[src/rtl/bus_arbiter_mux_if.sv]
// rtl/bus_arbiter_mux_if.sv - handshake bundle between channel sources, arbiter and consumer
//
// Purpose: groups the N:1 arbiter's data/handshake signals into one port.
// Macro:   ARB_LOCK_EN adds the burst-ownership 'lock' signal.
// Signals:
//   in_data   [CHANNELS*WIDTH] channel i word at [i*WIDTH +: WIDTH]
//   in_valid  [CHANNELS]       channel i offers a word
//   in_ready  [CHANNELS]       channel i word accepted this cycle
//   rr_mode                    0 = fixed priority, 1 = round-robin
//   out_data  [WIDTH]          registered selected word
//   out_valid                  out_data holds an unconsumed word
//   out_ready                  consumer accepts out_data
//   out_sel   [SEL_W]          channel that sourced out_data
//   lock                       (ARB_LOCK_EN only) hold grant on out_sel
// Modports: master = sources/consumer side, slave = arbiter side.
interface bus_arbiter_mux_if #(
    parameter int WIDTH    = 9,
    parameter int CHANNELS = 4,
    parameter int SEL_W    = 2
);
    logic [CHANNELS*WIDTH-1:0] in_data;
    logic [CHANNELS-1:0]       in_valid;
    logic [CHANNELS-1:0]       in_ready;
    logic                      rr_mode;
    logic [WIDTH-1:0]          out_data;
    logic                      out_valid;
    logic                      out_ready;
    logic [SEL_W-1:0]          out_sel;
`ifdef ARB_LOCK_EN
    logic                      lock;

    modport master (
        output in_data, in_valid, rr_mode, out_ready, lock,
        input  in_ready, out_data, out_valid, out_sel
    );

    modport slave (
        input  in_data, in_valid, rr_mode, out_ready, lock,
        output in_ready, out_data, out_valid, out_sel
    );
`else
    modport master (
        output in_data, in_valid, rr_mode, out_ready,
        input  in_ready, out_data, out_valid, out_sel
    );

    modport slave (
        input  in_data, in_valid, rr_mode, out_ready,
        output in_ready, out_data, out_valid, out_sel
    );
`endif
endinterface

[src/rtl/bus_arbiter_mux.sv]
// rtl/bus_arbiter_mux.sv - N:1 arbitrated bus multiplexer with registered output
//
// Purpose: picks one valid channel per cycle (fixed priority or round-robin)
//          and holds its word in an output register until the consumer takes it.
// Macro:   ARB_LOCK_EN - adds 'lock' for burst ownership of the current out_sel.
// Ports:
//   clk  - system clock, rising edge
//   rst  - asynchronous reset, active high
//   bus  - bus_arbiter_mux_if.slave (in_data/in_valid/in_ready, rr_mode,
//          out_data/out_valid/out_ready/out_sel, lock when ARB_LOCK_EN)
module bus_arbiter_mux #(
    parameter int WIDTH    = 9,
    parameter int CHANNELS = 4,
    parameter int SEL_W    = 2
) (
    input  logic                 clk,
    input  logic                 rst,
    bus_arbiter_mux_if.slave     bus
);

    generate
        if (CHANNELS < 2 || CHANNELS > 16 || SEL_W != $clog2(CHANNELS)) begin : g_param_check
            $error("bus_arbiter_mux: illegal CHANNELS/SEL_W combination");
        end
    endgenerate

    logic [WIDTH-1:0]    r_out_data;
    logic                r_out_valid;
    logic [SEL_W-1:0]    r_out_sel;
    logic [SEL_W-1:0]    r_rr_ptr;

    logic                w_load_en;
    logic                w_locked;
    logic                w_grant_vld;
    logic [SEL_W-1:0]    w_grant_idx;
    logic [WIDTH-1:0]    w_grant_data;
    logic [SEL_W-1:0]    w_next_ptr;
    logic [CHANNELS-1:0] w_in_ready;
    logic                w_xfer;

    // The register can take a new word when it is empty or being drained
    // this very cycle, which gives back-to-back transfers with no bubble.
    assign w_load_en = !r_out_valid | bus.out_ready;

`ifdef ARB_LOCK_EN
    // Lock only means something while a word from the owning channel is held.
    assign w_locked = bus.lock & r_out_valid;
`else
    assign w_locked = 1'b0;
`endif

    // Search starts at rr_ptr in round-robin mode and at 0 in fixed-priority
    // mode; the first valid channel found, with wrap, wins.
    always_comb begin
        int base;
        int idx;
        w_grant_vld = 1'b0;
        w_grant_idx = '0;
        base        = bus.rr_mode ? int'(r_rr_ptr) : 0;
        for (int k = 0; k < CHANNELS; k++) begin
            idx = base + k;
            if (idx >= CHANNELS) begin
                idx = idx - CHANNELS;
            end
            if (!w_grant_vld && bus.in_valid[idx]) begin
                w_grant_vld = 1'b1;
                w_grant_idx = SEL_W'(idx);
            end
        end
        // Burst owner keeps the bus even when it has nothing to send.
        if (w_locked) begin
            w_grant_vld = bus.in_valid[r_out_sel];
            w_grant_idx = r_out_sel;
        end
    end

    always_comb begin
        w_grant_data = '0;
        for (int i = 0; i < CHANNELS; i++) begin
            if (i == int'(w_grant_idx)) begin
                w_grant_data = bus.in_data[i*WIDTH +: WIDTH];
            end
        end
    end

    assign w_next_ptr = (int'(w_grant_idx) == CHANNELS - 1) ? '0 : w_grant_idx + 1'b1;

    assign w_xfer = w_load_en & w_grant_vld;

    // Reset gates in_ready combinationally so no handshake completes while rst=1.
    always_comb begin
        w_in_ready = '0;
        if (!rst && w_xfer) begin
            w_in_ready[w_grant_idx] = 1'b1;
        end
    end

    always_ff @(posedge clk or posedge rst) begin
        if (rst) begin
            r_out_data  <= '0;
            r_out_valid <= 1'b0;
            r_out_sel   <= '0;
            r_rr_ptr    <= '0;
        end else begin
            if (w_xfer) begin
                r_out_data  <= w_grant_data;
                r_out_sel   <= w_grant_idx;
                r_out_valid <= 1'b1;
                // Pointer only moves in round-robin mode and never within a locked burst.
                if (bus.rr_mode && !w_locked) begin
                    r_rr_ptr <= w_next_ptr;
                end
            end else if (r_out_valid && bus.out_ready) begin
                r_out_valid <= 1'b0;
            end
        end
    end

    assign bus.in_ready  = w_in_ready;
    assign bus.out_data  = r_out_data;
    assign bus.out_valid = r_out_valid;
    assign bus.out_sel   = r_out_sel;

endmodule

[src/flat_wrapper.sv]
// flat-port wrapper written by rule: the top's interface ports become plain ports
module bus_arbiter_mux_flat 
#(
    parameter int WIDTH    = 9,
    parameter int CHANNELS = 4,
    parameter int SEL_W    = 2
)
  (clk, rst, bus_in_data, bus_in_valid, bus_rr_mode, bus_out_ready, bus_in_ready, bus_out_data, bus_out_valid, bus_out_sel);
  bus_arbiter_mux_if #(.WIDTH(WIDTH), .CHANNELS(CHANNELS), .SEL_W(SEL_W)) bus_i ();
  input  logic clk;
  input  logic rst;
  input wire logic [$bits(bus_i.in_data)-1:0] bus_in_data;
  input wire logic [$bits(bus_i.in_valid)-1:0] bus_in_valid;
  input wire logic [$bits(bus_i.rr_mode)-1:0] bus_rr_mode;
  input wire logic [$bits(bus_i.out_ready)-1:0] bus_out_ready;
  output wire logic [$bits(bus_i.in_ready)-1:0] bus_in_ready;
  output wire logic [$bits(bus_i.out_data)-1:0] bus_out_data;
  output wire logic [$bits(bus_i.out_valid)-1:0] bus_out_valid;
  output wire logic [$bits(bus_i.out_sel)-1:0] bus_out_sel;
  assign bus_i.in_data = bus_in_data;
  assign bus_i.in_valid = bus_in_valid;
  assign bus_i.rr_mode = bus_rr_mode;
  assign bus_i.out_ready = bus_out_ready;
  assign bus_in_ready = bus_i.in_ready;
  assign bus_out_data = bus_i.out_data;
  assign bus_out_valid = bus_i.out_valid;
  assign bus_out_sel = bus_i.out_sel;
  bus_arbiter_mux #(.WIDTH(WIDTH), .CHANNELS(CHANNELS), .SEL_W(SEL_W)) u_core (.clk(clk), .rst(rst), .bus(bus_i));
endmodule
[config.mk]
export PLATFORM = ihp-sg13g2
export DESIGN_NAME = bus_arbiter_mux_flat
export DESIGN_NICKNAME = d
export VERILOG_FILES = /design/src/rtl/bus_arbiter_mux_if.sv /design/src/rtl/bus_arbiter_mux.sv /design/src/flat_wrapper.sv
export SDC_FILE = /design/constraint.sdc
export NUM_CORES = 1
export LEC_CHECK = 0
export BUFFER_PORTS_ARGS = -buffer_cell sg13g2_buf_1
export CORE_UTILIZATION = 49
export DETAILED_ROUTE_END_ITERATION = 10
export PLACE_DENSITY = 0.84
export SKIP_CTS_REPAIR_TIMING = 1
export SYNTH_ARGS = -nofsm -noshare
export SYNTH_HDL_FRONTEND = slang
export SYNTH_SLANG_ARGS = --single-unit
[constraint.sdc]
create_clock -name clk -period 1.7 [get_ports clk]
set_input_delay 0.34 -clock clk [delete_from_list [all_inputs] [get_ports clk]]
set_output_delay 0.34 -clock clk [all_outputs]
set_load 0.005 [all_outputs]
==> impl_metrics.json, run 1 <==
{
  "htreeDepth": 1,
  "hold_end": "u_core.bus.out_sel[1]$_DFFE_PP0P_",
  "rsz0062_at_grt": "yes",
  "clock_power_share": 0.061,
  "post_dp_cell_area_mm2": 0.00252,
  "netlist_area_mm2": 0.00208,
  "yosysWarnings": 1,
  "drv_slew": 0,
  "fin_cells": 192,
  "diodes": 0,
  "synth_most_common_cell": "dfrbpq_1",
  "io_buffer_count": 59,
  "ios": 60,
  "ys_top_cells_by_area": "dfrbpq_1, mux4_1, mux2_1",
  "drt_wl_total_um": 5140,
  "grt_use_metal4": 0.00149,
  "reg2reg_from": "u_core.r_rr_ptr[0]$_DFFE_PP0P_",
  "tightestPinTransition_ns": 0.231,
  "grt-ovfl-total": 0,
  "p_switching_mw": 0.445,
  "slowest_delay_ns": 0.20,
  "viasPerCell": 5.95,
  "drv_cap": 0,
  "crit_chain": "buf_1, nor2_2, a21oi_2, mux4_1, a221oi_1, a21oi_2, nand2b_1, nor2_1, buf_1",
  "synth_top_flop_cell": "dfrbpq_1",
  "n_tap_cell": 0,
  "wl_per_cell_um": 26.8,
  "combinationalPowerShare": 0.501,
  "fin_nets": 238,
  "arrival_ns": 1.31,
  "initial_core_util": 0.531,
  "synth_xor_area_frac": 0.00697,
  "cts_tree": "done",
  "clock_skew_ns": 0.00696,
  "synth.area.mux_share": 0.270,
  "p_leak_nw": 94.5,
  "reg2reg_to": "u_core.bus.out_data[1]$_DFFE_PP0P_",
  "synth_comb_area_leader": "multiplexers",
  "cts_buffers": 3,
  "cp.required_ns": 1.36,
  "area_growth_pct": 29.3,
  "synth_common_cells": "dfrbpq_1, nor2_1, mux2_1, mux4_1, a21oi_1",
  "clk_path_buf_depth": 2,
  "r2r_slack_ns": 0.16,
  "root_buffer": "buf_2",
  "seq_area_frac_synth": 0.329,
  "setup_viol": 0,
  "path_clk_slew_ns": 0.08,
  "dieArea_mm2": 0.0100,
  "synth-compound-area-share": 0.123,
  "max_freq_mhz": 605,
  "netlist.area_leader.share": 0.329,
  "dp.cells": 181,
  "drt_iter0_markers": 102,
  "ant_nets": 0,
  "status": "finished, final reports clean",
  "use_metal2": 0.203,
  "gp_congestion": 0.470,
  "die_w_um": 100,
  "grt_pass1_vias": 1109,
  "first_pass_iters": 4,
  "fin_crit_ns": 1.65,
  "grt_pass1_wl_um": 7430,
  "metal3_usage": 0.0814,
  "design_area_mm2": 0.00269,
  "critPathKind": "in -> out",
  "netlist_instances": 113,
  "drive_gt1_frac": 0.182,
  "power.density_mw_per_mm2": 595,
  "num_vias": 1143,
  "place_hpwl_um": 4210,
  "synth_nets": 157,
  "grt_use_total": 0.0674,
  "grt_max_degree": 9,
  "num_rows": 16,
  "ys_seq_elements": 14,
  "hold_path.class": "reg -> reg",
  "worst_setup_path_start_kind": "input pin",
  "clk_latency_ns": 0.18,
  "min_from": "u_core.bus.out_sel[1]$_DFFE_PP0P_",
  "intPower_mw": 1.16,
  "worstSetupEndpointType": "primary output",
  "synth-simple-area-share": 0.168,
  "antenna_found_initial": 0,
  "grt.busiest_layer": "Metal2",
  "drv_fanout": 0,
  "p_seq_frac": 0.438,
  "synth_top_cell_by_area": "dfrbpq_1",
  "crit_path_top_delay_cell": "mux4_1",
  "switching_share": 0.278,
  "clock_sinks": 14,
  "core_mm2": 0.00392,
  "yosys.cell_types.count": 31,
  "synth.avg_cell_area_um2": 18.4,
  "die_y_um": 100,
  "route.detailed.drc": 0,
  "finalHoldViolations": 0,
  "worstHoldPathCells": 2,
  "ff2ff_path_depth": 9,
  "peakVddDrop_mv": 3.17,
  "fin_crit_sh": 0.972,
  "slew_headroom": 0.908,
  "path_max_fanout": 5
}
final cells by class:
type	count	area (um^2)
clock buffers	3	27.2
fillers	193	1230
inverters	6	65.3
multi-input cells	85	1220
flip-flops and latches	14	689
repair buffers	84	693
worst max-delay path, delay by kind of cell:
family	cells	cell delay [ns]
compound gates	3	0.26
simple gates	3	0.34
buf+inv	2	0.18
mux	1	0.20
cells in the final DEF, fill, tap and decap left out, types with 3 or more instances in the layout:
master,instances
buf_1,70
buf_2,13
dfrbpq_1,12
mux4_1,10
mux2_1,10
nor2_1,9
nand2_1,6
o21ai_1,6
a22oi_1,5
nand2b_1,5
a21oi_1,5
a21oi_2,4
buf_8,4
and2_1,3
nor2_2,3
inv_1,3
power groups by stage:
stage               Combinational (mW)  Clock [mW]  Sequential (mW)
floorplan                        0.591           0            0.686
detailed placement               0.737           0            0.718
global route                     0.865       0.111            0.716
CTS                              0.744      0.0985            0.710
finish                           0.803      0.0975            0.702
global placement                 0.725           0            0.714
logic make-up (layout without fill, tap and decap cells):
| kind of cell | Yosys count | in the layout |
|---|---|---|
| multiplexers | 20 | 20 |
| XOR/XNOR | 1 | 1 |
| flip-flops | 14 | 14 |
| AO/OA/AOI/OAI | 24 | 24 |
| AND/OR/NAND/NOR | 40 | 40 |
| buffers and inverters | 14 | 93 |
flip-flops by register name, indices dropped and copies added (netlist names):
name / count
u_core.bus.out_valid: 1
u_core.r_rr_ptr: 2
u_core.bus.out_data: 9
u_core.bus.out_sel: 2
worst max-delay path by stage:
stage | startpoint | end | slack [ns] | cells past startpoint
floorplan | bus_in_valid[3] | bus_in_ready[2] | 0.11 | 9
global placement | bus_rr_mode | bus_in_ready[1] | 0.06 | 10
detailed placement | bus_in_valid[3] | bus_in_ready[3] | 0.05 | 9
CTS | u_core.r_rr_ptr[0]$_DFFE_PP0P_ | bus_in_ready[1] | -0.05 | 8
global route | bus_in_valid[1] | bus_in_ready[2] | -0.03 | 9
finish | bus_in_valid[1] | bus_in_ready[2] | 0.05 | 9
metrics by stage:
| step | worst slack (ns) | utilization | power (mW) | TNS [ns] | hold WS [ns] |
|---|---|---|---|---|---|
| global route | -0.0253 | 0.687 | 1.69 | -0.0423 | 0.337 |
| floorplan | 0.112 | - | 1.28 | 0 | 0.289 |
| detailed placement | 0.0479 | 0.644 | 1.45 | 0 | 0.298 |
| global placement | 0.0598 | 0.644 | 1.44 | 0 | 0.296 |
| CTS | -0.0451 | 0.651 | 1.55 | -0.127 | 0.322 |
| finish | 0.0470 | 0.687 | 1.60 | 0 | 0.321 |
metal layers:
metal	vias up	routed length (um)
Metal1	591	-
Metal2	495	3010
Metal3	57	1820
Metal4	0	307
Metal5	-	0
Power figures use the tool's default switching activity.
==> inputs of run 2 (changes only) <==
Settings changed: CORE_ASPECT_RATIO from default to 0.9, CORE_UTILIZATION 49 to 35, PLACE_DENSITY 0.84 to 0.63, SETUP_SLACK_MARGIN from default to 0.2.
==> impl_metrics.json, run 2 (synthesized netlist as in run 1, its figures left out) <==
{
  "status": "finished, final reports clean",
  "ant_nets": 0,
  "final_util": 0.516,
  "core_mm2": 0.00549,
  "viasPerCell": 6.04,
  "clk_path_buf_depth": 2,
  "clock_sinks": 14,
  "antenna_found_initial": 0,
  "grt_use_total": 0.0542,
  "gp_congestion": 0.577,
  "die_y_um": 108,
  "grt_pass1_vias": 1121,
  "num_rows": 18,
  "finalHoldViolations": 0,
  "area_growth_pct": 35.8,
  "clock_skew_ns": 0.00562,
  "max_freq_mhz": 627,
  "place_hpwl_um": 4290,
  "fill_cells": 318,
  "wl_per_cell_um": 27.2,
  "largest_reg_flops": 9,
  "path_clk_slew_ns": 0.05,
  "drv_fanout": 0,
  "metal3_length_um": 2150,
  "wl_metal4_um": 181,
  "first_pass_iters": 4,
  "drv_slew": 0,
  "worstSetupEndpointType": "primary output",
  "cts_tree": "done",
  "dieArea_mm2": 0.0126,
  "root_buffer": "buf_4",
  "hold_path.class": "reg -> reg",
  "grt_max_degree": 9,
  "htreeDepth": 1,
  "num_vias": 1160,
  "drt_iter0_markers": 50,
  "die_w_um": 116,
  "tightestPinTransition_ns": 0.227,
  "arrival_ns": 1.25,
  "dp_slack_ns": 0.0116,
  "cts_buffers": 3,
  "layout_common_cells": "buf_1, dfrbpq_1, nor2_1, mux4_1, mux2_1",
  "setup_slack_ns": 0.106,
  "drv_cap": 0,
  "rsz0062_at_grt": "yes",
  "io_buffer_count": 59,
  "grt_pass1_wl_um": 7760,
  "fin_nets": 238,
  "cp.required_ns": 1.36,
  "final_common_cell": "buf_1",
  "slew_headroom": 0.910,
  "wl_metal2_um": 2890,
  "n_tap_cell": 0,
  "drt_wl_total_um": 5220,
  "clk_latency_ns": 0.18,
  "ios": 60,
  "diodes": 0,
  "peakVddDrop_mv": 3.17,
  "initial_core_util": 0.380,
  "path_max_fanout": 5,
  "critPathKind": "in -> out",
  "grt-ovfl-total": 0,
  "p_leak_nw": 185,
  "fin_crit_ns": 1.59,
  "worst_setup_path_start_kind": "input pin",
  "route.detailed.drc": 0,
  "drive_gt1_frac": 0.167,
  "power.density_mw_per_mm2": 583,
  "setup_viol": 0,
  "fin_crit_sh": 0.938
}
## run 2: cell types whose count changed in the layout (fill, tap and decap cells not counted)
cell	change
nor2b_2	-1
buf_16	+2
nor2_2	-1
a21oi_2	-1
buf_2	-11
nor2b_1	+1
a21oi_1	+1
nor2_1	+1
buf_4	+6
buf_8	+3
## run 2: worst paths after layout
check                                             startpoint  cells past startpoint                            endpoint  slack [ns]
hold / removal             u_core.bus.out_sel[1]$_DFFE_PP0P_                      2   u_core.bus.out_sel[1]$_DFFE_PP0P_        0.31
setup reg to reg              u_core.r_rr_ptr[0]$_DFFE_PP0P_                     10  u_core.bus.out_data[3]$_DFFE_PP0P_        0.30
min in group asynchronous                                rst                      2      u_core.r_rr_ptr[0]$_DFFE_PP0P_        0.52
hold reg to reg            u_core.bus.out_sel[1]$_DFFE_PP0P_                      2   u_core.bus.out_sel[1]$_DFFE_PP0P_        0.31
max in group asynchronous                                rst                      3  u_core.bus.out_data[7]$_DFFE_PP0P_        0.89
setup / recovery                             bus_in_valid[1]                      9                     bus_in_ready[2]        0.11
## run 2: area by class of cell
cell class	instances	area [um^2]	share of cell area
multi-input combinational	85	1200	0.426
timing repair buffer	84	826	0.292
sequential	14	689	0.244
clock buffer	3	43.5	0.0154
inverter	6	65.3	0.0231
## run 2: per-layer routing
| layer | part of all wire | vias to the layer above | global-route usage |
|---|---|---|---|
| Metal1 | - | 597 | - |
| Metal2 | 0.55 | 519 | 0.146 |
| Metal3 | 0.41 | 44 | 0.0790 |
| Metal4 | 0.035 | 0 | 0 |
| Metal5 | 0 | - | 0 |
## run 2: worst max-delay path: stages
cell	delay, ns
buf_16	0.06
nor2_2	0.11
a21oi_2	0.08
mux4_1	0.20
a221oi_1	0.11
a21oi_2	0.08
nand2b_1	0.12
nor2_1	0.07
buf_2	0.09
## run 2: per-stage QoR
stage	hold WS, ns	power (mW)	cells	setup TNS, ns	instance area (um^2)
CTS	0.314	1.60	184	-0.0916	2570
finish	0.314	1.65	192	0	2830
floorplan	0.289	1.28	113	0	2100
detailed placement	0.298	1.47	181	0	2530
global placement	0.295	1.45	181	0	2530
global route	0.331	1.75	192	0	2830
## run 2: report_power, final
group          internal [mW]  total, mW  switching (mW)
combinational          0.502      0.818           0.315
clock                 0.0652      0.131          0.0657
sequential             0.642      0.700          0.0581
==> inputs of run 3 (changes only) <==
==> constraint.sdc (replaced) <==
create_clock -name clk -period 1.7 [get_ports clk]
set_input_delay 0.085 -clock clk [delete_from_list [all_inputs] [get_ports clk]]
set_output_delay 0.085 -clock clk [all_outputs]
set_load 0.005 [all_outputs]
==> impl_metrics.json, run 3 (synthesized netlist as in run 1, its figures left out) <==
{
  "clock_sinks": 14,
  "drive_gt1_frac": 0.105,
  "worst_setup_path_start_kind": "flip-flop",
  "initial_core_util": 0.380,
  "metal3_length_um": 2120,
  "fin_crit_sh": 0.820,
  "ant_nets": 0,
  "slowest_delay_ns": 0.23,
  "min_from": "bus_out_ready",
  "grt_max_degree": 9,
  "reg2reg_to": "u_core.bus.out_data[7]$_DFFE_PP0P_",
  "arrival_ns": 1.31,
  "peakVddDrop_mv": 4.37,
  "hold_end": "u_core.bus.out_valid$_DFFE_PP0P_",
  "hold_path.class": "in -> reg",
  "place_hpwl_um": 4220,
  "grt_pass1_vias": 1161,
  "antenna_found_initial": 0,
  "num_rows": 18,
  "diodes": 0,
  "fill_cells": 332,
  "core_mm2": 0.00549,
  "path_max_fanout": 8,
  "status": "finished, final reports clean",
  "power.density_mw_per_mm2": 620,
  "route.detailed.drc": 0,
  "ios": 60,
  "crit_chain": "buf_8, and2_1, a22oi_1, o21ai_1, a21oi_2, buf_4, nand2b_1, nor2_1, buf_1",
  "drv_cap": 0,
  "rsz0062_at_grt": "no",
  "setup_viol": 0,
  "p_leak_nw": 198,
  "post_dp_cell_area_mm2": 0.00247,
  "fin_crit_ns": 1.39,
  "root_buffer": "buf_4",
  "clk_latency_ns": 0.17,
  "crit_path_top_delay_cell": "dfrbpq_2",
  "slew_headroom": 0.896,
  "first_pass_iters": 4,
  "ff2ff_path_depth": 9,
  "grt_use_total": 0.0539,
  "setup_slack_ns": 0.307,
  "worstSetupEndpointType": "primary output",
  "grt_pass1_wl_um": 7760,
  "die_y_um": 108,
  "drt_iter0_markers": 62,
  "cp.required_ns": 1.62,
  "critPathKind": "reg -> out",
  "layout_common_cells": "buf_1, dfrbpq_1, nor2_1, mux4_1, mux2_1",
  "largest_reg_flops": 9,
  "tightestPinTransition_ns": 0.261,
  "n_tap_cell": 0,
  "whs_ns": 0.135,
  "worstHoldPathCells": 4,
  "fin_nets": 227,
  "cts_buffers": 3,
  "cts_tree": "done",
  "htreeDepth": 1,
  "drv_fanout": 0,
  "io_buffer_count": 59,
  "viasPerCell": 6.08,
  "fin_cells": 181,
  "max_freq_mhz": 718,
  "clk_path_buf_depth": 2,
  "wl_metal4_um": 71,
  "grt-ovfl-total": 0,
  "drt_wl_total_um": 4980,
  "drv_slew": 0,
  "final_common_cell": "buf_1",
  "gp_congestion": 0.577,
  "wl_metal2_um": 2790,
  "design_area_mm2": 0.00255,
  "dp_slack_ns": 0.0925,
  "reg2reg_from": "u_core.r_rr_ptr[0]$_DFFE_PP0P_",
  "wl_per_cell_um": 27.5,
  "dieArea_mm2": 0.0126,
  "dp.cells": 176,
  "clock_skew_ns": 0.00178,
  "die_w_um": 116,
  "num_vias": 1100,
  "r2r_slack_ns": 0.31,
  "area_growth_pct": 22.6,
  "path_clk_slew_ns": 0.05,
  "finalHoldViolations": 0
}
-- run 3: per-stage QoR --
step | utilization | TNS (ns) | power (mW)
2_1_floorplan | - | 0 | 1.28
6_report | 0.466 | 0 | 1.58
5_1_grt | 0.466 | 0 | 1.67
3_3_place_gp | 0.450 | 0 | 1.41
3_5_place_dp | 0.450 | 0 | 1.43
4_1_cts | 0.458 | -0.142 | 1.56
-- run 3: critical path, delay by kind of cell, from the launching register on --
family | cells | cell delay [ns]
buf+inv | 3 | 0.32
flops | 1 | 0.23
compound gates | 3 | 0.32
simple gates | 3 | 0.28
-- run 3: layer usage --
| metal | share of wire | vias to the layer above | global-route usage |
|---|---|---|---|
| Metal1 | - | 570 | - |
| Metal2 | 0.56 | 514 | 0.143 |
| Metal3 | 0.43 | 16 | 0.0807 |
| Metal4 | 0.014 | 0 | 0 |
| Metal5 | 0 | - | 0 |
-- run 3: worst max-delay path by stage --
stage	to	cells past startpoint	startpoint	slack, ns
floorplan	u_core.bus.out_data[2]$_DFFE_PP0P_	8	u_core.r_rr_ptr[0]$_DFFE_PP0P_	0.38
global placement	u_core.bus.out_data[8]$_DFFE_PP0P_	9	bus_rr_mode	0.15
detailed placement	u_core.bus.out_data[7]$_DFFE_PP0P_	9	u_core.r_rr_ptr[0]$_DFFE_PP0P_	0.09
CTS	bus_in_ready[1]	10	u_core.r_rr_ptr[0]$_DFFE_PP0P_	-0.05
global route	bus_in_ready[2]	10	u_core.r_rr_ptr[0]$_DFFE_PP0P_	0.20
finish	bus_in_ready[2]	9	u_core.r_rr_ptr[0]$_DFFE_PP0P_	0.31
-- run 3: power breakdown --
group	switching [mW]	total, mW	internal, mW
logic	0.303	0.753	0.450
registers	0.0591	0.699	0.640
clock network	0.0666	0.132	0.0652
total	0.429	1.58	1.15
-- run 3: layout make-up --
class,count,area (um^2),area share
timing repair buffer,73,573,0.224
inverter,6,65.3,0.0256
clock buffer,3,43.5,0.0170
multi-input combinational,85,1180,0.464
sequential,14,688,0.269
